$ cat src/rtl/keycode_event_decoder.sv
// Turns 4-slot USB HID "keys held" snapshots into an ordered press/release event stream.
// Optional auto-repeat of the most recently pressed key is built when KEY_REPEAT_EN is defined.
module keycode_event_decoder #(
    parameter int STABLE_CYCLES = 1000,
    parameter int FIFO_DEPTH    = 8,
    parameter int REPEAT_DELAY  = 50_000_000,
    parameter int REPEAT_PERIOD = 5_000_000
) (
    input  logic        Clk,
    input  logic        Reset,
    input  logic [31:0] keycode_i,
    output logic        ev_valid,
    input  logic        ev_ready,
    output logic [7:0]  ev_code,
    output logic        ev_press,
    output logic        ev_repeat,
    output logic [2:0]  held_count,
    output logic        overflow
);
    localparam int CNT_W = $clog2(STABLE_CYCLES + 1);
    localparam int PTR_W = $clog2(FIFO_DEPTH);

    typedef enum logic [2:0] {IDLE, FILTER, SCAN_REL, SCAN_PRS, COMMIT} state_t;

    state_t           state_reg;
    logic [31:0]      committed_reg;
    logic [31:0]      candidate_reg;
    logic [CNT_W-1:0] cnt_reg;
    logic [1:0]       idx_reg;
    logic [2:0]       held_count_reg;
    logic             overflow_reg;

    logic [7:0] com_byte  [4];
    logic [7:0] cand_byte [4];
    logic [3:0] com_uniq, cand_uniq, com_in_cand, cand_in_com;
    logic [3:0] rel_ok, prs_ok;
    logic [2:0] cand_held;

    for (genvar gi = 0; gi < 4; gi++) begin : g_slot
        assign com_byte[gi]  = committed_reg[8*gi +: 8];
        assign cand_byte[gi] = candidate_reg[8*gi +: 8];
        assign rel_ok[gi]    = com_uniq[gi] & ~com_in_cand[gi];
        assign prs_ok[gi]    = cand_uniq[gi] & ~cand_in_com[gi];
    end

    // A slot counts only if nonzero and not a repeat of an earlier slot in the same snapshot.
    always_comb begin
        com_uniq    = '0;
        cand_uniq   = '0;
        com_in_cand = '0;
        cand_in_com = '0;
        for (int i = 0; i < 4; i++) begin
            com_uniq[i]  = (com_byte[i] != 8'h00);
            cand_uniq[i] = (cand_byte[i] != 8'h00);
            for (int j = 0; j < i; j++) begin
                if (com_byte[j] == com_byte[i])
                    com_uniq[i] = 1'b0;
                if (cand_byte[j] == cand_byte[i])
                    cand_uniq[i] = 1'b0;
            end
            for (int j = 0; j < 4; j++) begin
                if (com_byte[i] == cand_byte[j])
                    com_in_cand[i] = 1'b1;
                if (cand_byte[i] == com_byte[j])
                    cand_in_com[i] = 1'b1;
            end
        end
    end

    assign cand_held = 3'(cand_uniq[0]) + 3'(cand_uniq[1]) + 3'(cand_uniq[2]) + 3'(cand_uniq[3]);

    logic       scan_push;
    logic [7:0] scan_code;
    assign scan_push = ((state_reg == SCAN_REL) && rel_ok[idx_reg]) ||
                       ((state_reg == SCAN_PRS) && prs_ok[idx_reg]);
    assign scan_code = (state_reg == SCAN_PRS) ? cand_byte[idx_reg] : com_byte[idx_reg];

    // Event FIFO: entry = {repeat, press, code}; head is read straight from the storage array.
    logic [9:0]       fifo_mem [FIFO_DEPTH];
    logic [PTR_W-1:0] wr_ptr_reg, rd_ptr_reg;
    logic [PTR_W:0]   count_reg;
    logic             full, pop, push_req, push_ok;
    logic [9:0]       push_data, head;
    logic             rep_push_req;
    logic [7:0]       rep_push_code;

    assign full      = (count_reg == (PTR_W+1)'(FIFO_DEPTH));
    assign ev_valid  = (count_reg != '0);
    assign pop       = ev_valid & ev_ready;
    assign push_req  = scan_push | rep_push_req;
    assign push_ok   = push_req & (~full | pop);
    assign push_data = scan_push ? {1'b0, (state_reg == SCAN_PRS), scan_code}
                                 : {1'b1, 1'b1, rep_push_code};
    assign head      = ev_valid ? fifo_mem[rd_ptr_reg] : 10'd0;
    assign ev_repeat = head[9];
    assign ev_press  = head[8];
    assign ev_code   = head[7:0];

    always_ff @(posedge Clk) begin
        if (push_ok)
            fifo_mem[wr_ptr_reg] <= push_data;
    end

    always_ff @(posedge Clk) begin
        if (Reset) begin
            wr_ptr_reg <= '0;
            rd_ptr_reg <= '0;
            count_reg  <= '0;
        end else begin
            if (push_ok)
                wr_ptr_reg <= wr_ptr_reg + PTR_W'(1);
            if (pop)
                rd_ptr_reg <= rd_ptr_reg + PTR_W'(1);
            case ({push_ok, pop})
                2'b10:   count_reg <= count_reg + (PTR_W+1)'(1);
                2'b01:   count_reg <= count_reg - (PTR_W+1)'(1);
                default: count_reg <= count_reg;
            endcase
        end
    end

    always_ff @(posedge Clk) begin
        if (Reset) begin
            state_reg      <= IDLE;
            committed_reg  <= '0;
            candidate_reg  <= '0;
            cnt_reg        <= '0;
            idx_reg        <= '0;
            held_count_reg <= '0;
            overflow_reg   <= 1'b0;
        end else begin
            if (scan_push && full && !pop)
                overflow_reg <= 1'b1;
            case (state_reg)
                IDLE: begin
                    if (keycode_i != committed_reg) begin
                        state_reg     <= FILTER;
                        candidate_reg <= keycode_i;
                        cnt_reg       <= CNT_W'(1);
                    end
                end
                FILTER: begin
                    if (keycode_i == committed_reg) begin
                        state_reg <= IDLE;
                    end else if (keycode_i != candidate_reg) begin
                        candidate_reg <= keycode_i;
                        cnt_reg       <= CNT_W'(1);
                    end else if (cnt_reg == CNT_W'(STABLE_CYCLES)) begin
                        state_reg <= SCAN_REL;
                        idx_reg   <= '0;
                    end else begin
                        cnt_reg <= cnt_reg + CNT_W'(1);
                    end
                end
                SCAN_REL: begin
                    idx_reg <= idx_reg + 2'd1;
                    if (idx_reg == 2'd3)
                        state_reg <= SCAN_PRS;
                end
                SCAN_PRS: begin
                    idx_reg <= idx_reg + 2'd1;
                    if (idx_reg == 2'd3)
                        state_reg <= COMMIT;
                end
                COMMIT: begin
                    committed_reg  <= candidate_reg;
                    held_count_reg <= cand_held;
                    state_reg      <= IDLE;
                end
                default: state_reg <= IDLE;
            endcase
        end
    end

    assign held_count = held_count_reg;
    assign overflow   = overflow_reg;

`ifdef KEY_REPEAT_EN
    logic [7:0]  rep_code_reg;
    logic        rep_active_reg, rep_first_reg, rep_pend_reg, scan_evt_reg;
    logic [31:0] rep_timer_reg, rep_limit;

    assign rep_limit     = rep_first_reg ? 32'(REPEAT_DELAY - 1) : 32'(REPEAT_PERIOD - 1);
    assign rep_push_req  = rep_pend_reg & ~scan_push;
    assign rep_push_code = rep_code_reg;

    // Later assignments win: a release of the repeat key overrides a timer expiry in the same cycle.
    always_ff @(posedge Clk) begin
        if (Reset) begin
            rep_code_reg   <= '0;
            rep_active_reg <= 1'b0;
            rep_first_reg  <= 1'b0;
            rep_pend_reg   <= 1'b0;
            scan_evt_reg   <= 1'b0;
            rep_timer_reg  <= '0;
        end else begin
            if (rep_push_req)
                rep_pend_reg <= 1'b0;
            if (rep_active_reg) begin
                if (rep_timer_reg == rep_limit) begin
                    rep_timer_reg <= '0;
                    rep_first_reg <= 1'b0;
                    rep_pend_reg  <= 1'b1;
                end else begin
                    rep_timer_reg <= rep_timer_reg + 32'd1;
                end
            end
            if (scan_push) begin
                scan_evt_reg <= 1'b1;
                if (state_reg == SCAN_REL && scan_code == rep_code_reg) begin
                    rep_active_reg <= 1'b0;
                    rep_pend_reg   <= 1'b0;
                end
                if (state_reg == SCAN_PRS) begin
                    rep_code_reg   <= scan_code;
                    rep_active_reg <= 1'b1;
                end
            end
            if (state_reg == COMMIT) begin
                scan_evt_reg <= 1'b0;
                if (scan_evt_reg) begin
                    rep_timer_reg <= '0;
                    rep_first_reg <= 1'b1;
                    rep_pend_reg  <= 1'b0;
                end
            end
        end
    end
`else
    assign rep_push_req  = 1'b0;
    assign rep_push_code = 8'h00;
`endif

endmodule
$ cat config.mk
export PLATFORM = asap7
export DESIGN_NAME = keycode_event_decoder
export DESIGN_NICKNAME = d
export VERILOG_FILES = /design/src/rtl/keycode_event_decoder.sv
export SDC_FILE = /design/constraint.sdc
export NUM_CORES = 1
export LEC_CHECK = 0
export BUFFER_PORTS_ARGS = -buffer_cell BUFx2_ASAP7_75t_R
export CORE_MARGIN = 1.5
export CORE_UTILIZATION = 36
export CORNER = WC
export DETAILED_ROUTE_END_ITERATION = 10
export GPL_ROUTABILITY_DRIVEN = 1
export PLACE_DENSITY = 0.5
export SLEW_MARGIN = 10
export SYNTH_ARGS = -nofsm -noshare
export SYNTH_HDL_FRONTEND = slang
export SYNTH_SLANG_ARGS = --single-unit
$ cat constraint.sdc
# times in ps, capacitances in fF
create_clock -name Clk -period 790 [get_ports Clk]
set_clock_uncertainty 20 [all_clocks]
set_input_delay 158 -clock Clk [delete_from_list [all_inputs] [get_ports Clk]]
set_output_delay 158 -clock Clk [all_outputs]
set_load 5 [all_outputs]
Word level (Yosys, flattened, before mapping)
Memory sizes are Yosys's and may differ from the RTL's. A register that Yosys moved wholly into a read port is not among the register bits.
Cells that the tools add are included.
{ "classes": {"add_sub_neg": 9, "n_lt_le_gt_ge": 2, "n_eq_ne": 66, "n_mux": 82, "n_bitwise": 21, "reduce_logical": 24} }
{ "ops": {"columns": ["cell", "count"], "rows": [
  ["== test 8 bit", 44],
  ["2-to-1 mux 32 bit", 3],
  ["inequality test 32 bit", 2],
  ["case mux 32 bit (2 select lines)", 1],
  ["nonzero test 8 bit", 8],
  ["2-to-1 mux 10 bit", 6],
  ["2-to-1 mux 1 bit", 48],
  ["2-to-1 mux 8 bit", 5],
  ["binary-select mux 8 bit (select 2 bit)", 2],
  ["== test 32 bit", 1],
  ["2-to-1 mux 3 bit", 8],
  ["case mux 10 bit (2 select lines)", 1],
  ["case mux 3 bit (4 select lines)", 1],
  ["AND reduction 4 bit", 3],
  ["adder 10 x 1 -> 10 bit (second input constant)", 1],
  ["AND 1 bit", 10],
  ["== test 10 bit (second input constant)", 1],
  ["inequality test 2 bit (second input constant)", 5],
  ["inequality test 3 bit (second input constant)", 3],
  ["inverter 1 bit", 9],
  ["case mux 4 bit (2 select lines)", 1],
  ["adder 3 x 1 -> 3 bit (second input constant)", 2],
  ["== test 3 x 2 -> 1 bit (second input constant)", 2],
  ["2-to-1 mux 2 bit", 3],
  ["26 further kinds", 34]
]} }
{ "word_totals": {"reg_bits": 93, "ram_bits": 80, "out_inout_bits": 15, "wordCells": 215, "mem_count": 1} }
{ "mem_list": {"columns": ["memory", "depth", "word_bits", "read_ports", "rd_clocked_by_memory_dff", "wr", "line", "source"], "rows": [
  ["fifo_mem", 8, 10, 1, 1, 1, "79", "logic [9:0] fifo_mem [FIFO_DEPTH];"]
]} }

Depth between registers and ports, before layout
Gate-level depths: netlist of the first run.
{ "depth": {"ltp_word": 14, "mapped_depth": 13, "depth_no_buf": 11} }

Worst setup path after synthesis of the first run
Ideal clock, no wire load.
{ "synth_timing": {"path_type": "register to register", "from": "reg candidate_reg[27]", "to": "reg count_reg[1]", "setup_ps": 28.8, "arrival_ps": 648.6, "required_time_ps": 741.2, "setup_slack_ps": 92.6, "path_stages_with_launch": 12, "n_path_buf": 1, "synth_period_minus_slack_ps": 697.4, "cell_sequence": "DFFHQNx1 -> BUFx12f -> XNOR2x2 -> AND4x1 -> AO22x1 -> OR4x1 -> AO32x2 -> OA221x2 -> FAx1 -> INVx1 -> AND4x1 -> OA31x2"} }
{ "synth_via": {"elab_chain_len": 14} }
{ "synth_rtl": {"columns": ["item", "line", "source"], "rows": [
  ["start, declared", "27", "logic [31:0] candidate_reg;"],
  ["start signal, assigned", "138", "candidate_reg <= keycode_i;"],
  ["start signal, assigned", "146", "candidate_reg <= keycode_i;"],
  ["== test 8 bit", "62, 64", null],
  ["2-to-1 mux 1 bit (4 in a row)", "64", "if (cand_byte[i] == com_byte[j])"],
  ["inverter 1 bit", "43", "assign prs_ok[gi] = cand_uniq[gi] & ~cand_in_com[gi];"],
  ["AND 1 bit", "43", null],
  ["binary-select mux 1 bit (select 2 bit)", "75", "((state_reg == SCAN_PRS) && prs_ok[idx_reg]);"],
  ["2-to-1 mux 1 bit (implied by the code)", "75", null],
  ["logical AND 1 bit", "75", null],
  ["logical OR 1 bit (*)", "74", "assign scan_push = ((state_reg == SCAN_REL) && rel_ok[idx_reg]) ||"],
  ["AND 1 bit (*)", "91", "assign push_ok = push_req & (~full | pop);"],
  ["== test 2 x 1 -> 1 bit or == test 2 bit (tied branches)", "114", "case ({push_ok, pop})"],
  ["case mux 4 bit (2 select lines) or nonzero test 2 bit (tied branches)", null, null],
  ["end signal, assigned", "115", "2'b10: count_reg <= count_reg + (PTR_W+1)'(1);"],
  ["end signal, assigned", "116", "2'b01: count_reg <= count_reg - (PTR_W+1)'(1);"],
  ["end signal, assigned", "117", "default: count_reg <= count_reg;"],
  ["end, declared", "81", "logic [PTR_W:0] count_reg;"]
]} }
Mark *: on every way between the ends. The rest lies on a longest branch, timed or not. The select of a mux whose other input is x is not followed.
A chain may end at the register's enable or synchronous reset.

Worst setup path after layout of the first run
{ "layout_timing": {"from": "reg candidate_reg[13]", "to": "reg count_reg[1]"} }
The elaborated chain is that of the path after synthesis.

==> results.txt, run 1 <==
The run finished with clean final reports. The routed length on M2 came out at 2.39 mm. The post-CTS setup repair buffer count is 0. Using the TritonRoute via totals, the vias-per-cell ratio works out to 8.33. The final weighted congestion of routability-driven global placement came out at 0.603. The tightest min-delay check is of the flop to flop type. The area growth from synthesis to layout is 2.89%.

At the worst endpoint, the arrival time is 847 ps. The worst pin sits at a relative slew slack of 18.7%. The number of gates resized after CTS came out at 0. Subtracting the final worst setup slack from the clock period gives 772 ps. In this run, synthesis produced a sequential element count of 176.

The required arrival time at the worst endpoint came out at 865 ps. The H-tree generated during clock tree synthesis spans 4 levels. The repair_antennas step left the layout with diodes totalling 0. The total core area came out at 594 um2. In the detailed route, the total length drawn on M4 is 356 um. The worst stage delay on the critical path came out at 152 ps. The cell type with the highest occurrence count on the critical path is AND4x1. Setup repair after global routing left no endpoint under its margin.

The via count of the first global-routing pass came out at 12.5k. The sum of routed wire length over all layers is 5.51 mm. The maximum operating frequency is 1290 MHz.

Counting tap cells, the placed design contains a total of 1,685 instances. The count of warnings emitted by yosys came out at 1. The fraction of layout cells with a size suffix above 1 came out at 48.1%.

The tool flagged a number of max-cap violations equal to 0. The remaining design rule violation count came out at 0. VDD sags by at most 2.29 mV. Input and output buffers added on the ports amount to 49.

The register with the most flip-flops in the layout has 80 of them. The remaining antenna violation count after routing is 0. The initial DRC count came out at 294. The number of pins with negative max-slew slack in the final report came out at 0.

The proportion of synthesized chip area in sequential cells is 23.8%. The cts-stage hold buffer count is 0. The first-pass detailed-route iteration total is 4.

STA classifies the critical path endpoint as a flop. The tree is rooted in a BUFx8. The die extent in x is 27.5 um.

STA classifies the critical path startpoint as a flop. The post-detailed-placement half-perimeter wirelength came out at 3.85 mm. The final number of setup-violating endpoints came out at 0. The net count after synthesis is 1,601. Entering global routing, the biggest net connects 76 pins. The number of instances in the synthesized netlist is 1,564. After clock tree synthesis, the clock-pin slew on the worst setup and hold paths is 23 ps. The mapped netlist covers 216 um2. Of all nets on the critical path, the largest fanout is 10. The die is 27.5 um tall. Leaving out fill and tap cells, the most frequent cells in the layout are 207 x XNOR2x2, 174 x DFFHQNx1, 123 x OA211x2, 114 x NAND2x1, 106 x INVx1. The routed layout has 14.3k vias. Counting along the longest clock path gives a buffer depth of 2.

For this configuration, the core starts out at a cell density of 36.3%. Counting the buffers created by CTS gives 17. Traced cell by cell, the critical path runs through BUFx2 -> XNOR2x2 -> AND4x1 -> AO22x1 -> OR3x1 -> OA211x2 -> OA221x2 -> FAx1 -> INVx1 -> AND4x1 -> OA31x2. The pin slew with the least headroom to its limit is 260 ps. The global route total overflow came out at 0. The total number of nets in the final design came out at 1,561. The total power is 665 uW. The total die area came out at 756 um2. The final cell count without fillers is 1,717. The worst setup path is of the flop to flop kind. The floorplan row count is 90. In this run the count of I/O pins placed on the die edge is 50.

The final-report hold violation count is 0. Counting every sink on the clock net gives 176. Summed over all failing endpoints, the final setup total negative slack is 0 ps.

The total length of routed M3 wires is 2.68 mm. The final worst-path cycle share is 97.8%. The average cell area after synthesis is 0.138 um2. The average wire length per cell after detail routing is 3.21 um.

The number of distinct library cell variants in the gate-level netlist after synthesis came out at 45. The most common cell after layout, fill and taps aside is XNOR2x2. TritonCTS built the clock tree. The library cell contributing the largest single delay on the critical path is DFFHQNx1. The aggregate global-route resource usage is 8.65%. The static leakage came out at 2.86 uW. The first-pass GRT wire length came out at 7.95 mm.

The clock network latency to the later pin of the worst-skew pair came out at 128 ps. The total power density per cell area came out at 2990 nW/um2.
## final timing paths
path                startpoint             end  slack [ps]  cells past startpoint
max          candidate_reg[13]    count_reg[1]          18                     11
min             fifo_mem[7][8]  fifo_mem[7][8]          58                      1
max reg2reg  candidate_reg[13]    count_reg[1]          18                     11
min reg2reg     fifo_mem[7][8]  fifo_mem[7][8]          58                      1
## through the flow
| step | instance area (um2) | setup slack [ps] | utilization [%] | hold slack (ps) |
|---|---|---|---|---|
| floorplan | 216 | 92.6 | - | 55.8 |
| global placement | 213 | 39.0 | 35.9 | 58.0 |
| detailed placement | 213 | 42.1 | 35.9 | 58.4 |
| CTS | 222 | 16.8 | 37.4 | 56.4 |
| global route | 222 | 4.52 | 37.4 | 56.5 |
| finish | 222 | 17.7 | 37.4 | 57.9 |
## worst max-delay path: cells and delay by family, from the launching register on
family,cells,cell delay [ps]
compound gates,4,200
xor+xnor,1,58
fa+ha+maj,1,82
buf+inv,2,97
flops,1,152
simple gates,3,130
## cells by family after synthesis
group                    count (synthesis)  share of synthesized area, %
flip-flops                             176                          23.8
adder cells (fa/ha/maj)                  2                         0.189
buffers and inverters                  327                          12.2
AO/OA/AOI/OAI                          361                          23.6
XOR/XNOR                               304                          22.9
AND/OR/NAND/NOR                        394                          17.3
## layout make-up
type	count	area [um2]
tap	180	5.25
clock inverter	11	2.52
inverter	108	4.77
clock buffer	21	6.33
sequential	176	51.4
multi-input combinational	1061	138
timing repair buffer	160	13.7
fill	2760	372
## per-layer routing
metal	up-vias	GRT usage, %	part of all wire [%]
M3	729	17.3	49
M1	5200	-	-
M7	-	0	0
M2	8305	21.1	43
M5	2	1.81	1.5
M6	0	0	0.073
M4	71	1.76	6.5
## cell usage after synthesis, drive strengths merged
cell | count | area (um2)
AND2 | 41 | 3.94
AND3 | 40 | 3.50
AND4 | 84 | 8.72
AND5 | 13 | 1.52
AO21 | 31 | 2.74
AO22 | 12 | 1.60
AO221 | 4 | 0.583
AO222 | 2 | 0.350
AO31 | 68 | 15.9
AO32 | 1 | 0.131
AOI21 | 11 | 1.28
AOI211 | 16 | 2.80
AOI221 | 2 | 0.408
BUF | 219 | 21.6
DFFHQN | 176 | 51.3
FA | 2 | 0.408
INV | 108 | 4.72
NAND2 | 114 | 9.97
NAND3 | 1 | 0.160
NOR2 | 12 | 1.05
NOR3 | 2 | 0.321
OA21 | 8 | 0.816
OA211 | 123 | 14.3
OA22 | 1 | 0.146
OA221 | 1 | 0.233
OA31 | 2 | 0.437
OAI21 | 76 | 8.86
OAI22 | 3 | 0.437
OR2 | 20 | 1.75
OR3 | 35 | 3.06
OR4 | 20 | 2.07
OR5 | 12 | 1.40
XNOR2 | 251 | 40.9
XOR2 | 53 | 8.50
## power breakdown
part           switching [uW]  total, uW  internal, uW
Sequential               12.4        229           216
Combinational             105        190          83.2
Clock                     101        245           144
Power figures use the tool's default switching activity.
==> run 2, diff against run 1 <==
CELL_PAD_IN_SITES_DETAIL_PLACEMENT = 0   (was default)
CELL_PAD_IN_SITES_GLOBAL_PLACEMENT = 1   (was default)
PLACE_DENSITY = 0.59   (was 0.5)
==> results.txt, run 2 (same netlist as run 1, synthesis figures left out) <==
The worst-case hold slack came to 57.6 ps (was 57.9 ps). The remaining antenna violation count after routing came out at 0 (unchanged). The number of clock sinks is 176 (unchanged). The number of flip-flops in the largest register came to 80 (unchanged). The area overhead of the layout relative to synthesis is 3.23% (was 2.89%). The pin slew with the least headroom to its limit is 239 ps (was 260 ps).

Most frequent cells in the layout: 207 x XNOR2x2, 174 x DFFHQNx1, 123 x OA211x2, 114 x NAND2x1, 106 x INVx1 (unchanged). The die extent in x is 27.5 um (unchanged). The TritonCTS clock tree is built (unchanged). The maximum number of pins on one net before global-route repair came out at 76 (unchanged).

Result of the run: completed (unchanged). The path category of the worst min-delay check is flop to flop (unchanged). The worst min-delay path endpoint was fifo_mem[7][8] (unchanged). The static leakage came out at 2.86 uW (about the same). The average wire length per cell after detail routing is 3.17 um (was 3.21 um). The kind of end point of the critical path is a flop (unchanged). The number of pins with negative max-slew slack in the final report was 0 (unchanged). The type of element launching the critical path is a flop (unchanged). The clock network latency to the later pin of the worst-skew pair is 122 ps (was 128 ps).

The floorplan row count came to 90 (unchanged). Worst-path cell chain: XNOR2x2 -> AND4x1 -> AO22x1 -> OR4x1 -> AO32x2 -> BUFx2 -> OA22x2 -> OR5x1 -> BUFx3 -> OAI21x1 (was BUFx2 -> XNOR2x2 -> AND4x1 -> AO22x1 -> OR3x1 -> OA211x2 -> OA221x2 -> FAx1 -> INVx1 -> AND4x1 -> OA31x2). The number of buffer cells added on primary ports is 49 (unchanged). The most common cell after layout, fill and taps aside was XNOR2x2 (unchanged). The maximum operating frequency is 1300 MHz (was 1290 MHz). The number of cells traversed by the worst hold path is 1 (unchanged). The buffer levels on the longest clock path came out at 2 (unchanged). The final weighted congestion of routability-driven global placement is 0.602 (was 0.603). The number of violations of the max-capacitance limit came to 0 (unchanged). The final worst-path cycle share came to 97.6% (was 97.8%). The number of gates resized after CTS is 0 (unchanged).

The chip height is 27.5 um (unchanged). The root buffer cell is BUFx8 (unchanged). The first-pass GRT wire length came out at 7.93 mm (was 7.95 mm). The number of placed I/O pins is 50 (unchanged).

The number of inserted diodes came out at 0 (unchanged). The fill cell instance count of the final layout came out at 2,806 (was 2,760). The via count of the first global-routing pass came out at 12.3k (was 12.5k). The depth of the most critical reg-to-reg path came out at 10 (was 11). The worst stage delay on the critical path is 167 ps (was 152 ps). The cts-stage hold buffer count came out at 0 (unchanged).

The post-CTS setup repair buffer count is 0 (unchanged). The fraction of layout cells with a size suffix above 1 is 48.2% (was 48.1%). The vias per cell came out at 8.24 (was 8.33). The hold path startpoint is fifo_mem[7][8] (unchanged). The clock transition at the registers of the reported paths is 24 ps (was 23 ps).

The sum of routed wire length over all layers is 5.46 mm (was 5.51 mm). The total power density per cell area is 2950 nW/um2 (was 2990 nW/um2). The final-report hold violation count was 0 (unchanged). The worst supply voltage drop on vdd is 1.78 mV (was 2.29 mV). The aggregate global-route resource usage came out at 8.61% (was 8.65%). The startpoint of the worst register-to-register path is committed_reg[22] (was candidate_reg[13]). The worst reg-to-reg setup slack is 19 ps (was 18 ps). The library cell contributing the largest single delay on the critical path was DFFHQNx1 (unchanged). The minimum clock period after layout came out at 771 ps (was 772 ps). The total core area was 594 um2 (unchanged). The maximum level of the CTS H-tree is 4 (unchanged).

The first-pass detailed-route iteration total came out at 4 (unchanged). The total die area came out at 756 um2 (unchanged). The endpoint of the most critical register-to-register path is fifo_mem[2][4] (was count_reg[1]).

The global route total overflow is 0 (unchanged). The total number of vias is 14.2k (was 14.3k). The number of buffers created by CTS is 17 (unchanged).

The aggregate negative setup slack is 0 ps (unchanged). The remaining max-slew budget at the tightest pin is 25.3% (was 18.7%). The critical path start-end classification is flop to flop (unchanged). The initial DRC count is 287 (was 294).

The post-detailed-placement half-perimeter wirelength was 3.75 mm (was 3.85 mm). The initial standard-cell utilization of the core came out at 36.3% (unchanged). The required arrival time at the worst endpoint came out at 861 ps (was 865 ps). The total number of nets in the final design is 1,565 (was 1,561). The remaining design rule violation count is 0 (unchanged). The data arrival at the endpoint of the critical path is 842 ps (was 847 ps). Setup repair after global routing missed its margin: no (unchanged).

The final number of setup-violating endpoints is 0 (unchanged). The maximum net fanout on the critical path came out at 12 (was 10).
==> run 2: power by group <==
part | switching [uW] | internal, uW | total, uW
clock | 112 | 128 | 240
sequential | 10.7 | 216 | 227
combinational | 106 | 83.0 | 191
total | 228 | 427 | 659
==> run 2: worst max-delay path, delay by kind of cell (launching register included) <==
| family | cells | cell delay [ps] |
|---|---|---|
| buffers and inverters | 2 | 92 |
| AO/OA/AOI/OAI | 4 | 197 |
| XOR/XNOR | 1 | 84 |
| flip-flops | 1 | 167 |
| AND/OR/NAND/NOR | 3 | 172 |
==> run 2: worst max-delay path by stage <==
stage               depth (start not counted)        endpoint  slack (ps)              start
finish                                     10  fifo_mem[2][4]          19  committed_reg[22]
global route                               10    count_reg[1]           3  committed_reg[22]
CTS                                        10  fifo_mem[2][4]          18  committed_reg[22]
detailed placement                         10    count_reg[1]          24  committed_reg[22]
global placement                           10    count_reg[1]          23  committed_reg[22]
floorplan                                  11    count_reg[1]          93  candidate_reg[27]
==> run 2: through the flow <==
step                util, %  total power (uW)  area, um2  cells  setup slack [ps]
global route           37.5               680        223   1721              2.91
finish                 37.5               659        223   1721              19.1
floorplan                 -               392        216   1564              92.6
global placement       35.9               426        214   1689              22.8
CTS                    37.5               664        223   1721              18.3
detailed placement     35.9               427        214   1689              23.9
==> run 2: area by class of cell <==
class | instances | area [um2] | area share, %
clock buffer | 17 | 5.31 | 2.38
clock inverter | 15 | 3.97 | 1.78
inverter | 108 | 4.77 | 2.14
multi-input combinational | 1061 | 138 | 62.0
sequential | 176 | 51.4 | 23.0
tap | 180 | 5.25 | 2.35
timing repair buffer | 164 | 14.0 | 6.28
==> run 2: layer usage <==
metal / wire length, um / part of all wire, % / GRT usage (%)
M2: 2340 / 43 / 20.5
M3: 2680 / 49 / 17.5
M4: 353 / 6.5 / 2.11
M5: 86 / 1.6 / 1.58
M6: 0 / 0 / 0
M7: 0 / 0 / 0
==> run 3, diff against run 2 <==
SETUP_SLACK_MARGIN = 40.0   (was default)
==> results.txt, run 3 (same netlist as run 1, synthesis figures left out) <==
The initial DRC count is 300 (was 287). The aggregate global-route resource usage is 8.63% (was 8.61%). The total power density per cell area came out at 2960 nW/um2 (was 2950 nW/um2).

The first-pass GRT wire length came out at 7.95 mm (was 7.93 mm). The vias per cell is 8.19 (was 8.24). The initial standard-cell utilization of the core came to 36.3% (unchanged).

The number of cells traversed by the worst hold path came to 1 (unchanged). The maximum operating frequency is 1360 MHz (was 1300 MHz). The average wire length per cell after detail routing is 3.16 um (was 3.17 um). The clock transition at the registers of the reported paths is 24 ps (about the same). The aggregate negative setup slack came out at 0 ps (unchanged). The number of inserted diodes is 0 (unchanged). The final-report hold violation count came to 0 (unchanged). The post-detailed-placement half-perimeter wirelength came out at 3.75 mm (unchanged). The first-pass detailed-route iteration total is 4 (unchanged).

The number of clock sinks came out at 176 (unchanged). The final worst-path cycle share is 93.4% (was 97.6%). The most common cell after layout, fill and taps aside was XNOR2x2 (unchanged). The multi-input logic area came out at 138 um2 (unchanged).

Most frequent cells in the layout: 207 x XNOR2x2, 164 x DFFHQNx1, 123 x OA211x2, 114 x NAND2x1, 106 x INVx1 (was 207 x XNOR2x2, 174 x DFFHQNx1, 123 x OA211x2, 114 x NAND2x1, 106 x INVx1). The remaining design rule violation count came out at 0 (unchanged). The final weighted congestion of routability-driven global placement is 0.602 (unchanged). The TritonCTS clock tree was built (unchanged). The remaining max-slew budget at the tightest pin is 22.0% (was 25.3%). The via count of the first global-routing pass is 12.4k (was 12.3k). The maximum net fanout on the critical path is 12 (unchanged).

Result of the run: completed (unchanged). The type of element launching the critical path was a flop (unchanged). The area overhead of the layout relative to synthesis came to 3.99% (was 3.23%).

The total number of vias came out at 14.2k (about the same). The static leakage came out at 2.90 uW (was 2.86 uW). The pin slew with the least headroom to its limit was 250 ps (was 239 ps). The data arrival at the endpoint of the critical path came to 809 ps (was 842 ps).

The number of flip-flops in the largest register is 80 (unchanged). The total number of nets in the final design is 1,581 (was 1,565). The number of buffers created by CTS is 17 (unchanged). The buffer levels on the longest clock path is 2 (unchanged). The critical path endpoint was fifo_mem[2][4] (unchanged).

The fill cell instance count of the final layout is 2,820 (was 2,806). The final number of setup-violating endpoints came out at 0 (unchanged). The fraction of layout cells with a size suffix above 1 is 49.4% (was 48.2%). The root buffer cell is BUFx8 (unchanged). The number of violations of the max-capacitance limit is 0 (unchanged). The sum of routed wire length over all layers is 5.48 mm (was 5.46 mm). The cts-stage hold buffer count was 0 (unchanged). The startpoint of the worst register-to-register path is candidate_reg[30] (was committed_reg[22]).

The total die area came out at 756 um2 (unchanged). The area taken by flip-flops and latches came out at 51.5 um2 (was 51.4 um2). The number of pins with negative max-slew slack in the final report came out at 0 (unchanged). The number of placed I/O pins came out at 50 (unchanged).

The global route total overflow is 0 (unchanged). Setup repair after global routing missed its margin: yes (was no). The maximum number of pins on one net before global-route repair is 76 (unchanged). The worst supply voltage drop on vdd was 1.83 mV (was 1.78 mV). The maximum level of the CTS H-tree is 4 (unchanged).

The launching element of the worst setup path is candidate_reg[30] (was committed_reg[22]). The number of buffer cells added on primary ports came out at 49 (unchanged). The endpoint of the most critical register-to-register path is fifo_mem[2][4] (unchanged). The critical path start-end classification is flop to flop (unchanged). The die extent in x came out at 27.5 um (unchanged). The clock network latency to the later pin of the worst-skew pair is 122 ps (about the same).

The floorplan row count came out at 90 (unchanged). The required arrival time at the worst endpoint came out at 861 ps (about the same). The depth of the most critical reg-to-reg path was 11 (was 10).

The kind of end point of the critical path is a flop (unchanged). The worst reg-to-reg setup slack is 52 ps (was 19 ps). The path category of the worst min-delay check is flop to flop (unchanged).

The minimum clock period after layout came out at 738 ps (was 771 ps). The chip height was 27.5 um (unchanged). The remaining antenna violation count after routing came out at 0 (unchanged). The total core area came to 594 um2 (unchanged). The worst-case hold slack came out at 57.6 ps (about the same).
==> run 3: changes by cell type in the layout (fill, tap and decap cells not counted), sizes merged <==
cell | previous run | this run
BUF | 181 | 197
==> run 3: final cells by class <==
| class | count | share of cell area, % |
|---|---|---|
| clock buffers | 17 | 2.36 |
| clock inverters | 15 | 1.77 |
| inverters | 108 | 2.12 |
| multi-input cells | 1061 | 61.6 |
| flip-flops and latches | 176 | 22.9 |
| well taps | 180 | 2.34 |
| repair buffers | 180 | 6.89 |
==> run 3: where the power goes <==
group	total [uW]	leakage (uW)	switching [uW]	internal (uW)
Sequential	224	0.522	7.68	216
Clock	240	0.156	112	128
Combinational	201	2.22	111	88.1
Total	666	2.90	230	432
==> run 3: worst min path at each step <==
stage	end	slack, ps	startpoint
floorplan	fifo_mem[5][8]	56	fifo_mem[5][8]
global placement	fifo_mem[1][8]	58	fifo_mem[1][8]
detailed placement	fifo_mem[7][8]	59	fifo_mem[7][8]
CTS	fifo_mem[7][8]	59	fifo_mem[7][8]
global route	fifo_mem[7][8]	61	fifo_mem[7][8]
finish	fifo_mem[7][8]	58	fifo_mem[7][8]
==> run 3: metrics by stage <==
step	setup WS [ps]	instances	util (%)	total power, uW	instance area [um2]
floorplan	92.6	1564	-	392	216
global placement	22.8	1689	35.9	426	214
detailed placement	23.9	1689	35.9	427	214
CTS	39.4	1722	37.5	666	223
global route	39.9	1737	37.8	687	225
finish	52.3	1737	37.8	666	225
==> run 3: what timing repair did <==
| item | 4_1_cts | 5_1_grt |
|---|---|---|
| setup buffers | 1 | 15 |
| endpoints found under the hold margin | 0 | 0 |
| cloned | 0 | 0 |
| gates resized for setup | 1 | 10 |
| setup endpoints to repair | 90 | 86 |
==> run 3: layer usage <==
metal	share of wire (%)	vias to the layer above	routed length [um]	track usage (%)
M1	-	5237	-	-
M2	42	8211	2320	20.5
M3	49	700	2710	17.6
M4	6.7	78	365	2.11
M5	1.5	2	80	1.58
M6	0	0	0	0
M7	0	-	0	0
==> run 3: critical path: stages, from the launching register on <==
cell and delay [ps]:
DFFHQNx1 79, BUFx2 65, XNOR2x2 71, AND4x1 29, AO22x1 43, OR4x1 65, AO32x2 68, BUFx2 41
OA22x2 62, OR5x1 80, BUFx3 51, OAI21x1 24
